## src/rtl/irq_pending_capture.sv

```systemverilog
// irq_pending_capture
//
// Capture stage in front of the 8-input priority encoder. Each request line
// is synchronized, then tracked either as a rising-edge event (held until the
// consumer clears it by index) or as a level (pending follows the line). Edge
// events that arrive while the line is already pending set a sticky
// per-line overflow flag.
//
// Ports:
//   clk        clock, all state changes on the rising edge
//   rst_n      asynchronous active-low reset
//   irq_in     [N] asynchronous request lines
//   edge_sel   [N] 1 = rising-edge mode, 0 = level mode (per line)
//   mask       [N] 1 = forward line to encoder, 0 = hold but hide
//   global_en  master enable for the encoder
//   clr_valid  one-cycle clear strobe from the consumer
//   clr_idx    [3] pending bit to clear when clr_valid=1
//   ovf_clr    clears all overflow flags
//   pend_out   [N] pending & mask, drives encoder `in`
//   pend_en    global_en & |pend_out, drives encoder `en`
//   pend_raw   [N] unmasked pending register
//   overflow   [N] sticky lost-edge flags
module irq_pending_capture #(
  parameter int N           = 8,
  parameter int SYNC_STAGES = 2
) (
  input  logic         clk,
  input  logic         rst_n,
  input  logic [N-1:0] irq_in,
  input  logic [N-1:0] edge_sel,
  input  logic [N-1:0] mask,
  input  logic         global_en,
  input  logic         clr_valid,
  input  logic [2:0]   clr_idx,
  input  logic         ovf_clr,
  output logic [N-1:0] pend_out,
  output logic         pend_en,
  output logic [N-1:0] pend_raw,
  output logic [N-1:0] overflow
);

  logic [N-1:0] sync_reg [SYNC_STAGES];
  logic [N-1:0] s;
  logic [N-1:0] prev_reg;
  logic [N-1:0] pend_reg;
  logic [N-1:0] ovf_reg;
  logic [N-1:0] rise;
  logic [N-1:0] clr_hit;
  logic [N-1:0] pend_next;
  logic [N-1:0] ovf_next;

  // Synchronizer chain; stage 0 is the metastability-catching flop.
  always_ff @(posedge clk or negedge rst_n) begin
    if (!rst_n) begin
      for (int k = 0; k < SYNC_STAGES; k++) begin
        sync_reg[k] <= '0;
      end
    end else begin
      sync_reg[0] <= irq_in;
      for (int k = 1; k < SYNC_STAGES; k++) begin
        sync_reg[k] <= sync_reg[k-1];
      end
    end
  end

  assign s    = sync_reg[SYNC_STAGES-1];
  assign rise = s & ~prev_reg;

  generate
    for (genvar gi = 0; gi < N; gi++) begin : g_line
      assign clr_hit[gi] = clr_valid && (clr_idx == 3'(gi));

      // Edge mode: a new edge beats a same-cycle clear. Level mode: follow s,
      // clears are ignored because the source itself must be deasserted.
      always_comb begin
        pend_next[gi] = pend_reg[gi];
        if (edge_sel[gi]) begin
          if (rise[gi]) begin
            pend_next[gi] = 1'b1;
          end else if (clr_hit[gi]) begin
            pend_next[gi] = 1'b0;
          end
        end else begin
          pend_next[gi] = s[gi];
        end
      end

      // An edge is lost only if the bit is still pending and is not being
      // consumed this very cycle. A new set beats ovf_clr.
      always_comb begin
        ovf_next[gi] = ovf_reg[gi] & ~ovf_clr;
        if (edge_sel[gi] && rise[gi] && pend_reg[gi] && !clr_hit[gi]) begin
          ovf_next[gi] = 1'b1;
        end
      end
    end
  endgenerate

  always_ff @(posedge clk or negedge rst_n) begin
    if (!rst_n) begin
      prev_reg <= '0;
      pend_reg <= '0;
      ovf_reg  <= '0;
    end else begin
      // prev tracks in both modes so a mode switch never fakes an edge.
      prev_reg <= s;
      pend_reg <= pend_next;
      ovf_reg  <= ovf_next;
    end
  end

  assign pend_raw = pend_reg;
  assign overflow = ovf_reg;
  assign pend_out = pend_reg & mask;
  assign pend_en  = global_en & (|pend_out);

endmodule

```

## config.mk

```make
export PLATFORM = asap7
export DESIGN_NAME = irq_pending_capture
export DESIGN_NICKNAME = d
export VERILOG_FILES = /design/src/rtl/irq_pending_capture.sv
export SDC_FILE = /design/constraint.sdc
export NUM_CORES = 1
export LEC_CHECK = 0
export BUFFER_PORTS_ARGS = -buffer_cell BUFx2_ASAP7_75t_R
export CORE_MARGIN = 1.5
export CORE_UTILIZATION = 25
export CORNER = WC
export CTS_CLUSTER_SIZE = 16
export DETAILED_ROUTE_END_ITERATION = 16
export SYNTH_ARGS = -nofsm -noshare
export SYNTH_HDL_FRONTEND = slang
export SYNTH_SLANG_ARGS = --single-unit
```

## constraint.sdc

```tcl
# times in ps, capacitances in fF
create_clock -name clk -period 250 [get_ports clk]
set_clock_uncertainty 10 [all_clocks]
set_input_delay 25 -clock clk [delete_from_list [all_inputs] [get_ports clk]]
set_output_delay 25 -clock clk [all_outputs]
set_load 3 [all_outputs]
```

# Word-level counts from Yosys, hierarchy flattened
# Index checks and enable logic that the tools add are counted.
[word_totals] output_inout_bits=25 register_bits=40 word_cells=114 inputBits=32
[classes] n_eq_ne=15 reduce_logical=42 bitwise_logic=13 n_mux=32
[ops] cell="1-bit logical AND" n=32
[ops] cell="1-bit 2-to-1 mux" n=32
[ops] cell="3-bit by 1-bit inequality test with 1-bit output, second input constant" n=8
[ops] cell="8-bit bitwise AND" n=2
[ops] cell="3-bit == test, second input constant" n=4
[ops] cell="1-bit bitwise AND" n=9
[ops] cell="1-bit logical NOT" n=8
[ops] cell="8-bit NOT" n=1
[ops] cell="8-bit OR reduction" n=1
[ops] cell="3-bit by 2-bit == test with 1-bit output, second input constant" n=2
[ops] cell="3-bit by 1-bit == test with 1-bit output, second input constant" n=1
[ops] cell="3-bit logical NOT" n=1
[ops] cell="1-bit NOT" n=1

# Logic depth before layout (Yosys ltp)
# Gate-level depths: netlist of the first run.
[depth] depth_word=6 depth_mapped=5 ltp_nobuf=4

# Least setup slack after synthesis of the first run
# Ideal clock, no wire load.
[synth_path] kind="reg2out" from="register pend_reg[3], in the netlist pend_raw[3]" to="output port pend_en" stages_incl_launch_ff=5 path_slack_ps=-50.2 n_path_buf=0 required_ps=215.0 arrival_time_ps=265.2 cell_sequence="DFFASRHQNx1 INVx2 AND2x2 OR4x1 OA21x2"
[synth_via] elab_chain_len=3
[synth_rtl] element="start: declaration" line_no="45" text="logic [N-1:0] pend_reg;"
[synth_rtl] element="start signal: assignment" line_no="107" text="pend_reg <= pend_next;"
[synth_rtl] element="8-bit bitwise AND" line_no="114" text="assign pend_out = pend_reg & mask;"
[synth_rtl] element="net pend_out[3]" line_no="36" text="output logic [N-1:0] pend_out,"
[synth_rtl] element="8-bit OR reduction" line_no="115" text="assign pend_en = global_en & (|pend_out);"
[synth_rtl] element="1-bit bitwise AND" line_no="115"
[synth_rtl] element="end: declaration" line_no="37" text="output logic pend_en,"
# The timed path passes the listed nets, and every way through them passes these cells.

# Worst setup path after layout of the first run
[layout_path] from="register pend_reg[6], in the netlist pend_raw[6]" to="output port pend_en"
[layout_via] elab_chain_len=3
[layout_rtl] element="8-bit bitwise AND" line_no="114"
[layout_rtl] element="8-bit OR reduction" line_no="115"
[layout_rtl] element="1-bit bitwise AND" line_no="115"
# Every way passes these cells.

==> key figures, run 1 <==
Outcome
  • Status: finished with violations
  • Failing checks: setup timing

CTS
  • Clock latency on the worst-skew pair: 78 ps
  • CTS Buffer Depth: 2
  • Root Driver: BUFx2
  • Worst-path clk slew: 51 ps
  • CTS H-tree depth: 2
  • Inserted Clock Buffers: 5
  • CTS Sinks: 40
  • CTS tree: built

STA
  • Max-slew violations: 0
  • Slew headroom: 0.621
  • Highest Clock Rate: 2550 MHz
  • Slew @ Worst Pin: 121 ps
  • Final TNS setup: -1631 ps
  • Endpoints failing hold: 0
  • RSZ-0062 raised after global routing: yes
  • Setup violations, final: 39
  • Final min period: 393 ps
  • Final setup margin: -143 ps
  • Final cycle utilization of the critical path: 1.57

Setup path
  • Crit. End Element: primary output
  • Crit Path Max Fanout: 2
  • WP buf/inv: 2
  • CP max-delay cell: DFFASRHQNx1
  • Type of origin of the critical path: register
  • Critical path data required time: 215 ps
  • WS Path Type: reg2out
  • Crit path largest cell delay: 102 ps
  • Crit path cell chain: INVx2 > AND2x4 > OR4x1 > OA21x2 > BUFx6f
  • Crit path arrival time: 358 ps
  • Critical path's top delay family: flip-flops

Yosys
  • Syn Inst Count: 148
  • Register area share after synthesis: 0.653
  • Post-synthesis instance area: 23.2 µm²
  • Count of cell types in the netlist: 20
  • Synth warnings: 1
  • Mean post-synth cell area: 0.157 µm²
  • Synth area leader: DFFASRHQNx1
  • Synth top area cells: DFFASRHQNx1, INVx1, NAND2x1
  • Top-area cell type share of the netlist area: 0.653
  • Synthesized flop and latch total: 40

Floorplanning
  • Die Span Y: 12.6 µm
  • Chip width: 12.6 µm
  • Core area: 90.8 µm²
  • Ports: 57
  • Standard-cell rows: 35
  • Initial Util: 0.256
  • Die area: 160 µm²

Drt
  • Routed Antenna Nets: 0
  • DR pass1 iterations: 3
  • Via count: 1930
  • DRC errors left: 0
  • Mean number of vias per cell: 4.80
  • Drt total wl: 572 µm
  • Routed WL per cell: 1.42 µm
  • Starting DRT DRC Count: 29

Placement
  • Final HPWL DP: 425 µm
  • Setup slack after placement: -52.8 ps
  • Placed cell count: 325
  • Gpl congestion: 0.531
  • PortBufs: 56

GRT
  • First-pass GRT wire length: 910 µm
  • Largest net degree at the start of global routing: 41
  • Grt ovf: 0
  • Via count of the first global-routing pass: 1935
  • Gr usage total: 0.0452

Finish
  • Commonest non-fill, non-tap cell in the layout: BUFx2
  • Area Growth Syn to Fin: 73.1%
  • Nets: 363
  • Commonest non-fill, non-tap cells in the layout: BUFx2, DFFASRHQNx1, TIEHIx1
  • Layout Cells excl Fill: 402
  • Share of cells above drive strength 1: 0.533
  • Antenna diode count: 0

Min path
  • Class of the worst hold path: in2reg

Pwr
  • Maximum vdd drop: 2.15 mV
  • PD cells: 7440 nW/µm²
  • Tot Pwr: 299 µW
  • LEAKAGE: 0.414 µW

Flow run
  • Total of max-cap violations: 0
metrics by stage:
| stage | cell area (µm²) | hold slack (ps) | util |
|---|---|---|---|
| after floorplan | 25.1 | -13.2 | - |
| after global placement | 32.1 | 21.8 | 0.354 |
| after detailed placement | 32.1 | 21.9 | 0.354 |
| after CTS | 39.0 | 2.12 | 0.429 |
| after global routing | 40.2 | 0.0678 | 0.442 |
| final | 40.2 | 6.57 | 0.442 |
synthesized netlist by cell type:
cell type and number:
DFFASRHQNx1 40, INVx1 39, NAND2x1 10, AO21x1 8, INVx2 8, AND2x2 7, AO32x1 5, BUFx3 4
OR3x1 4, OR4x1 4, AND4x2 3, OA211x2 3, OAI21x1 3, AND3x1 2, OR2x2 2, OR5x1 2
AND2x4 1, BUFx2 1, OA21x2 1, TIEHIx1 1
power breakdown:
group | leakage, µW | switching (µW) | internal (µW) | total (µW)
Sequential | 0.0962 | 4.02 | 124 | 128
Clock | 0.00990 | 44.2 | 32.5 | 76.7
Combinational | 0.308 | 40.2 | 53.9 | 94.5
what timing repair did:
| item | CTS | global route |
|---|---|---|
| gates resized for setup | 66 | 18 |
| setup buffers | 17 | 10 |
| hold endpoints to repair | 61 | 6 |
| endpoints found under the setup margin | 35 | 40 |
| hold buffers | 45 | 6 |
| pin swaps | 5 | 4 |
per-layer routing:
layer / wire length, µm / GRT usage / vias to the layer above
M1: - / - / 775
M2: 205 / 0.0911 / 1027
M3: 275 / 0.0870 / 101
M4: 61 / 0.0246 / 27
M5: 30 / 0.0197 / 0
M6: 0 / 0 / 0
M7: 0 / 0 / -
path summary, 6_finish.rpt:
check                                   from           end  slack [ps]  depth (start not counted)
worst max-delay path             pend_raw[6]       pend_en        -143                          5
worst min-delay path               irq_in[7]  sync_reg[15]           7                          4
worst max register to register   pend_raw[7]   overflow[7]         -65                          5
worst min register to register  sync_reg[14]          s[6]          50                          1
max in group asynchronous              rst_n   pend_raw[3]         176                          4
min in group asynchronous              rst_n  sync_reg[15]          10                          4
worst min-delay path, delay by kind of cell:
kind                   cells  cell delay [ps]
buffers and inverters      4              101
kinds of logic after synthesis:
| logic type | synth area share |
|---|---|
| AOI/OAI and AO/OA | 0.0898 |
| buffers and inverters | 0.112 |
| DFF | 0.653 |
| other | 0.00188 |
| and+or+nand+nor | 0.143 |
cell type report:
type / count / area [µm²]
Inverter: 47 / 2.20
Timing Repair Buffer: 142 / 12.5
Clock buffer: 8 / 0.685
Fill cell: 489 / 50.7
Multi-Input combinational cell: 55 / 5.82
Sequential cell: 40 / 15.2
Tap cell: 70 / 2.04
Tie cell: 40 / 1.75
Note: power is estimated with default switching activity, not from simulation.
==> run 2, diff against run 1 <==
REMOVE_ABC_BUFFERS = 1   (was unset)
==> key figures, run 2 (synthesis gave the netlist of run 1 again) <==
Outcome
  • Status: finished with violations
  • Failing checks: setup timing

Setup path
  • WS Path Type: reg2out
  • Crit. End Element: primary output
  • CP max-delay cell: DFFASRHQNx1
  • Depth of the most critical reg-to-reg path: 6
  • Reg2reg end: overflow[0]
  • R2r setup slk: -70 ps
  • Crit path cell chain: INVx2 > AND2x4 > OR4x1 > OA21x2 > BUFx6f
  • Crit path to: pend_en
  • Worst Setup SP: pend_raw[0]
  • Crit Path Max Fanout: 2
  • Critical R2R Launch: pend_raw[0]
  • Critical path data required time: 215 ps
  • Type of origin of the critical path: register
  • Crit path arrival time: 359 ps
  • Crit path largest cell delay: 98 ps

Drt
  • Routed WL per cell: 1.35 µm
  • DR pass1 iterations: 2
  • Mean number of vias per cell: 4.73
  • Drt total wl: 543 µm
  • Starting DRT DRC Count: 38
  • Routed Antenna Nets: 0
  • DRC errors left: 0
  • Via count: 1901

GRT
  • Largest net degree at the start of global routing: 41
  • Via count of the first global-routing pass: 1756
  • First-pass GRT wire length: 828 µm
  • Gr usage total: 0.0407
  • Grt ovf: 0

STA
  • Hold_ws: 6.81 ps
  • Slew headroom: 0.625
  • Slew @ Worst Pin: 120 ps
  • RSZ-0062 raised after global routing: yes
  • Final TNS setup: -1458 ps
  • Highest Clock Rate: 2540 MHz
  • Max-slew violations: 0
  • Final min period: 394 ps
  • Final cycle utilization of the critical path: 1.58
  • Endpoints failing hold: 0
  • Setup violations, final: 37
  • Final setup margin: -144 ps

Floorplanning
  • Initial Util: 0.256
  • Chip width: 12.6 µm
  • Core area: 90.8 µm²
  • Die area: 160 µm²
  • Standard-cell rows: 35
  • Ports: 57
  • Die Span Y: 12.6 µm

Min path
  • Class of the worst hold path: in2reg

CTS
  • CTS Buffer Depth: 2
  • Root Driver: BUFx2
  • CTS tree: built
  • Inserted Clock Buffers: 5
  • Worst-path clk slew: 55 ps
  • CTS Sinks: 40
  • Clock latency on the worst-skew pair: 78 ps
  • CTS H-tree depth: 2

Finish
  • Share of cells above drive strength 1: 0.527
  • Cell area after layout: 40.1 µm²
  • Area Growth Syn to Fin: 72.6%
  • Util after Layout: 0.441
  • Nets: 363
  • Commonest non-fill, non-tap cell in the layout: BUFx2
  • Fillers: 465
  • Antenna diode count: 0
  • Commonest non-fill, non-tap cells in the layout: BUFx2, DFFASRHQNx1, TIEHIx1

Flow run
  • Total of max-cap violations: 0

Pwr
  • PD cells: 7910 nW/µm²
  • Maximum vdd drop: 2.39 mV
  • LEAKAGE: 0.411 µW

Placement
  • Final HPWL DP: 398 µm
  • Setup slack after placement: -57.3 ps
  • Gpl congestion: 0.555
  • PortBufs: 56
  • Dpl cell area: 32.0 µm²
[run 2: layer usage]
layer	vias up	track usage	part of all wire	wire length, µm
M7	-	0	0	0
M6	0	0	0	0
M5	0	0.0187	0.053	29
M4	32	0.0236	0.10	56
M3	99	0.0748	0.47	254
M2	995	0.0839	0.37	201
M1	775	-	-	-
[run 2: worst min path at each step]
stage,to,cells after the start,slack (ps),start
4_1_cts,sync_reg[12],4,0.4,irq_in[4]
6_report,pend_raw[7],5,7,edge_sel[7]
3_3_place_gp,sync_reg[8],1,22,irq_in[0]
3_5_place_dp,sync_reg[15],1,22,irq_in[7]
2_1_floorplan,overflow[0],0,-13,rst_n
5_1_grt,pend_raw[0],5,3,edge_sel[0]
[run 2: final cells by class]
cell class | count | area (µm²) | area share
tie cells | 40 | 1.75 | 0.0437
repair buffers | 142 | 12.2 | 0.305
inverters | 47 | 2.17 | 0.0542
multi-input cells | 55 | 5.76 | 0.144
well taps | 70 | 2.04 | 0.0509
clock buffers | 8 | 0.948 | 0.0237
flip-flops and latches | 40 | 15.2 | 0.378
[run 2: critical path, delay by kind of cell (launching register included)]
family	cells	cell delay [ps]
and+or+nand+nor	2	93
buffers and inverters	2	48
AOI/OAI and AO/OA	1	40
DFF	1	98
[run 2: what timing repair did]
item / 4_1_cts / 5_1_grt
pin swaps: 7 / 6
hold buffers: 45 / 9
endpoints found under the hold margin: 61 / 9
gates resized for setup: 55 / 13
cloned: 0 / 0
endpoints found under the setup margin: 35 / 40
setup buffers: 10 / 10
[run 2: through the flow]
step | total power (µW) | std cells
after floorplan | 162 | 182
after global placement | 191 | 325
after detailed placement | 191 | 325
after CTS | 312 | 385
after global routing | 329 | 402
final | 317 | 402
[run 2: where the power goes]
| part | internal (µW) | switching, µW |
|---|---|---|
| Combinational | 50.8 | 39.0 |
| Clock | 52.7 | 46.5 |
| Sequential | 124 | 3.79 |
| Total | 227 | 89.2 |
==> run 3, diff against run 2 <==
CELL_PAD_IN_SITES_DETAIL_PLACEMENT = 0   (was unset)
CELL_PAD_IN_SITES_GLOBAL_PLACEMENT = 1   (was unset)
PLACE_DENSITY_LB_ADDON = 0.1   (was unset)
==> key figures, run 3 (synthesis gave the netlist of run 1 again) <==
Outcome
  • Status: finished with violations
  • Failing checks: setup timing

GRT
  • Gr usage total: 0.0455
  • First-pass GRT wire length: 931 µm
  • Via count of the first global-routing pass: 1947
  • Largest net degree at the start of global routing: 41
  • Grt ovf: 0

Floorplanning
  • Ports: 57
  • Chip width: 12.6 µm
  • Core area: 90.8 µm²
  • Initial Util: 0.256
  • Die Span Y: 12.6 µm
  • Standard-cell rows: 35
  • Die area: 160 µm²

CTS
  • Inserted Clock Buffers: 5
  • Worst-path clk slew: 56 ps
  • CTS tree: built
  • Clock latency on the worst-skew pair: 81 ps
  • CTS H-tree depth: 2
  • Root Driver: BUFx2
  • CTS Buffer Depth: 2
  • CTS Sinks: 40

Setup path
  • Reg2reg end: overflow[1]
  • WP buf/inv: 2
  • WS Path Type: reg2out
  • Crit path arrival time: 363 ps
  • Crit path cell chain: INVx2 > AND2x4 > OR4x1 > OA21x2 > BUFx6f
  • Critical path's top delay family: flip-flops
  • Crit path largest cell delay: 103 ps
  • CP max-delay cell: DFFASRHQNx1
  • Type of origin of the critical path: register
  • R2r setup slk: -33 ps
  • Crit Path Max Fanout: 2
  • Critical path data required time: 215 ps
  • Critical R2R Launch: pend_raw[1]
  • Crit. End Element: primary output
  • Depth of the most critical reg-to-reg path: 5

STA
  • Highest Clock Rate: 2510 MHz
  • Final min period: 398 ps
  • Final setup margin: -148 ps
  • Final cycle utilization of the critical path: 1.59
  • Max-slew violations: 0
  • RSZ-0062 raised after global routing: yes
  • Setup violations, final: 35
  • Slew @ Worst Pin: 129 ps
  • Slew headroom: 0.598
  • Endpoints failing hold: 0
  • Final TNS setup: -1276 ps
  • Hold_ws: 5.72 ps

Placement
  • PortBufs: 56
  • Final HPWL DP: 409 µm
  • Gpl congestion: 0.522
  • Setup slack after placement: -56.3 ps
  • Placed cell count: 321
  • Dpl cell area: 31.7 µm²

Finish
  • Commonest non-fill, non-tap cells in the layout: BUFx2, DFFASRHQNx1, TIEHIx1
  • Area Growth Syn to Fin: 70.6%
  • Antenna diode count: 0
  • Register Area: 15.2 µm²
  • Area of the multi-input gates: 5.76 µm²
  • Nets: 359
  • Share of cells above drive strength 1: 0.521
  • Layout Cells excl Fill: 398
  • Commonest non-fill, non-tap cell in the layout: BUFx2
  • Cell area after layout: 39.6 µm²
  • Fillers: 519

Drt
  • Routed Antenna Nets: 0
  • Drt total wl: 575 µm
  • Mean number of vias per cell: 4.89
  • DRC errors left: 0
  • Starting DRT DRC Count: 43
  • Via count: 1947
  • Routed WL per cell: 1.44 µm
  • DR pass1 iterations: 3

Flow run
  • Total of max-cap violations: 0

Pwr
  • Sw Share: 0.307
  • PD cells: 7570 nW/µm²
  • Maximum vdd drop: 2.25 mV
  • Combinational power share: 0.300
  • Clock power share: 0.275
  • LEAKAGE: 0.404 µW
  • Switching Power: 91.9 µW
  • Power share of the sequential group: 0.425
  • Int Pwr: 207 µW

Min path
  • Class of the worst hold path: in2async
==> run 3: cell types whose count changed in the layout (fill, tap and decap cells not counted), sizes merged <==
cell	change
BUF	-5
INV	+1
==> run 3: what timing repair did <==
action / 4_1_cts / 5_1_grt
hold buffers: 52 / 2
hold endpoints to repair: 61 / 2
resized for setup: 58 / 17
gates cloned: 0 / 0
setup endpoints to repair: 34 / 39
setup buffers: 13 / 14
pin swaps: 6 / 8
==> run 3: worst reg2reg max path: stages (launching register included) <==
cell	delay, ps
DFFASRHQNx1	104
INVx2	23
BUFx6f	28
BUFx6f	22
AND3x1	38
AO32x1	39
==> run 3: how the worst max path moves through the flow <==
stage                     start  endpoint  depth (start not counted)
global route        pend_raw[6]   pend_en                          5
detailed placement  pend_raw[7]   pend_en                          5
finish              pend_raw[7]   pend_en                          5
global placement    pend_raw[7]   pend_en                          5
CTS                 pend_raw[7]   pend_en                          5
floorplan           pend_raw[3]   pend_en                          4
==> run 3: final cells by class <==
class                   count  area share
well taps                  70      0.0515
tie cells                  40      0.0442
flip-flops and latches     40       0.383
inverters                  47      0.0549
clock buffers               7      0.0162
clock inverters             1     0.00184
repair buffers            138       0.303
multi-input cells          55       0.145
==> run 3: metal layers <==
layer  vias up  global-route usage  part of all wire  wire, µm
M1         767                   -                 -         -
M2        1050              0.0853              0.36       209
M3          88              0.0932              0.49       280
M4          42              0.0194             0.066        38
M5           0              0.0253             0.082        47
M6           0                   0                 0         0
M7           -                   0                 0         0
==> run 3: per-stage QoR <==
step	util	total power, µW
finish	0.436	300
global route	0.436	313
CTS	0.426	299
detailed placement	0.349	190
global placement	0.349	190
floorplan	-	162
==> run 3: power by group through the flow <==
stage                     combinational, µW  sequential, µW  clock, µW
after floorplan                        31.3             131          0
after CTS                              85.4             128       85.8
after global placement                 59.2             131          0
after detailed placement               59.2             131          0
after global routing                   94.7             128       90.6
final                                  89.9             127       82.4
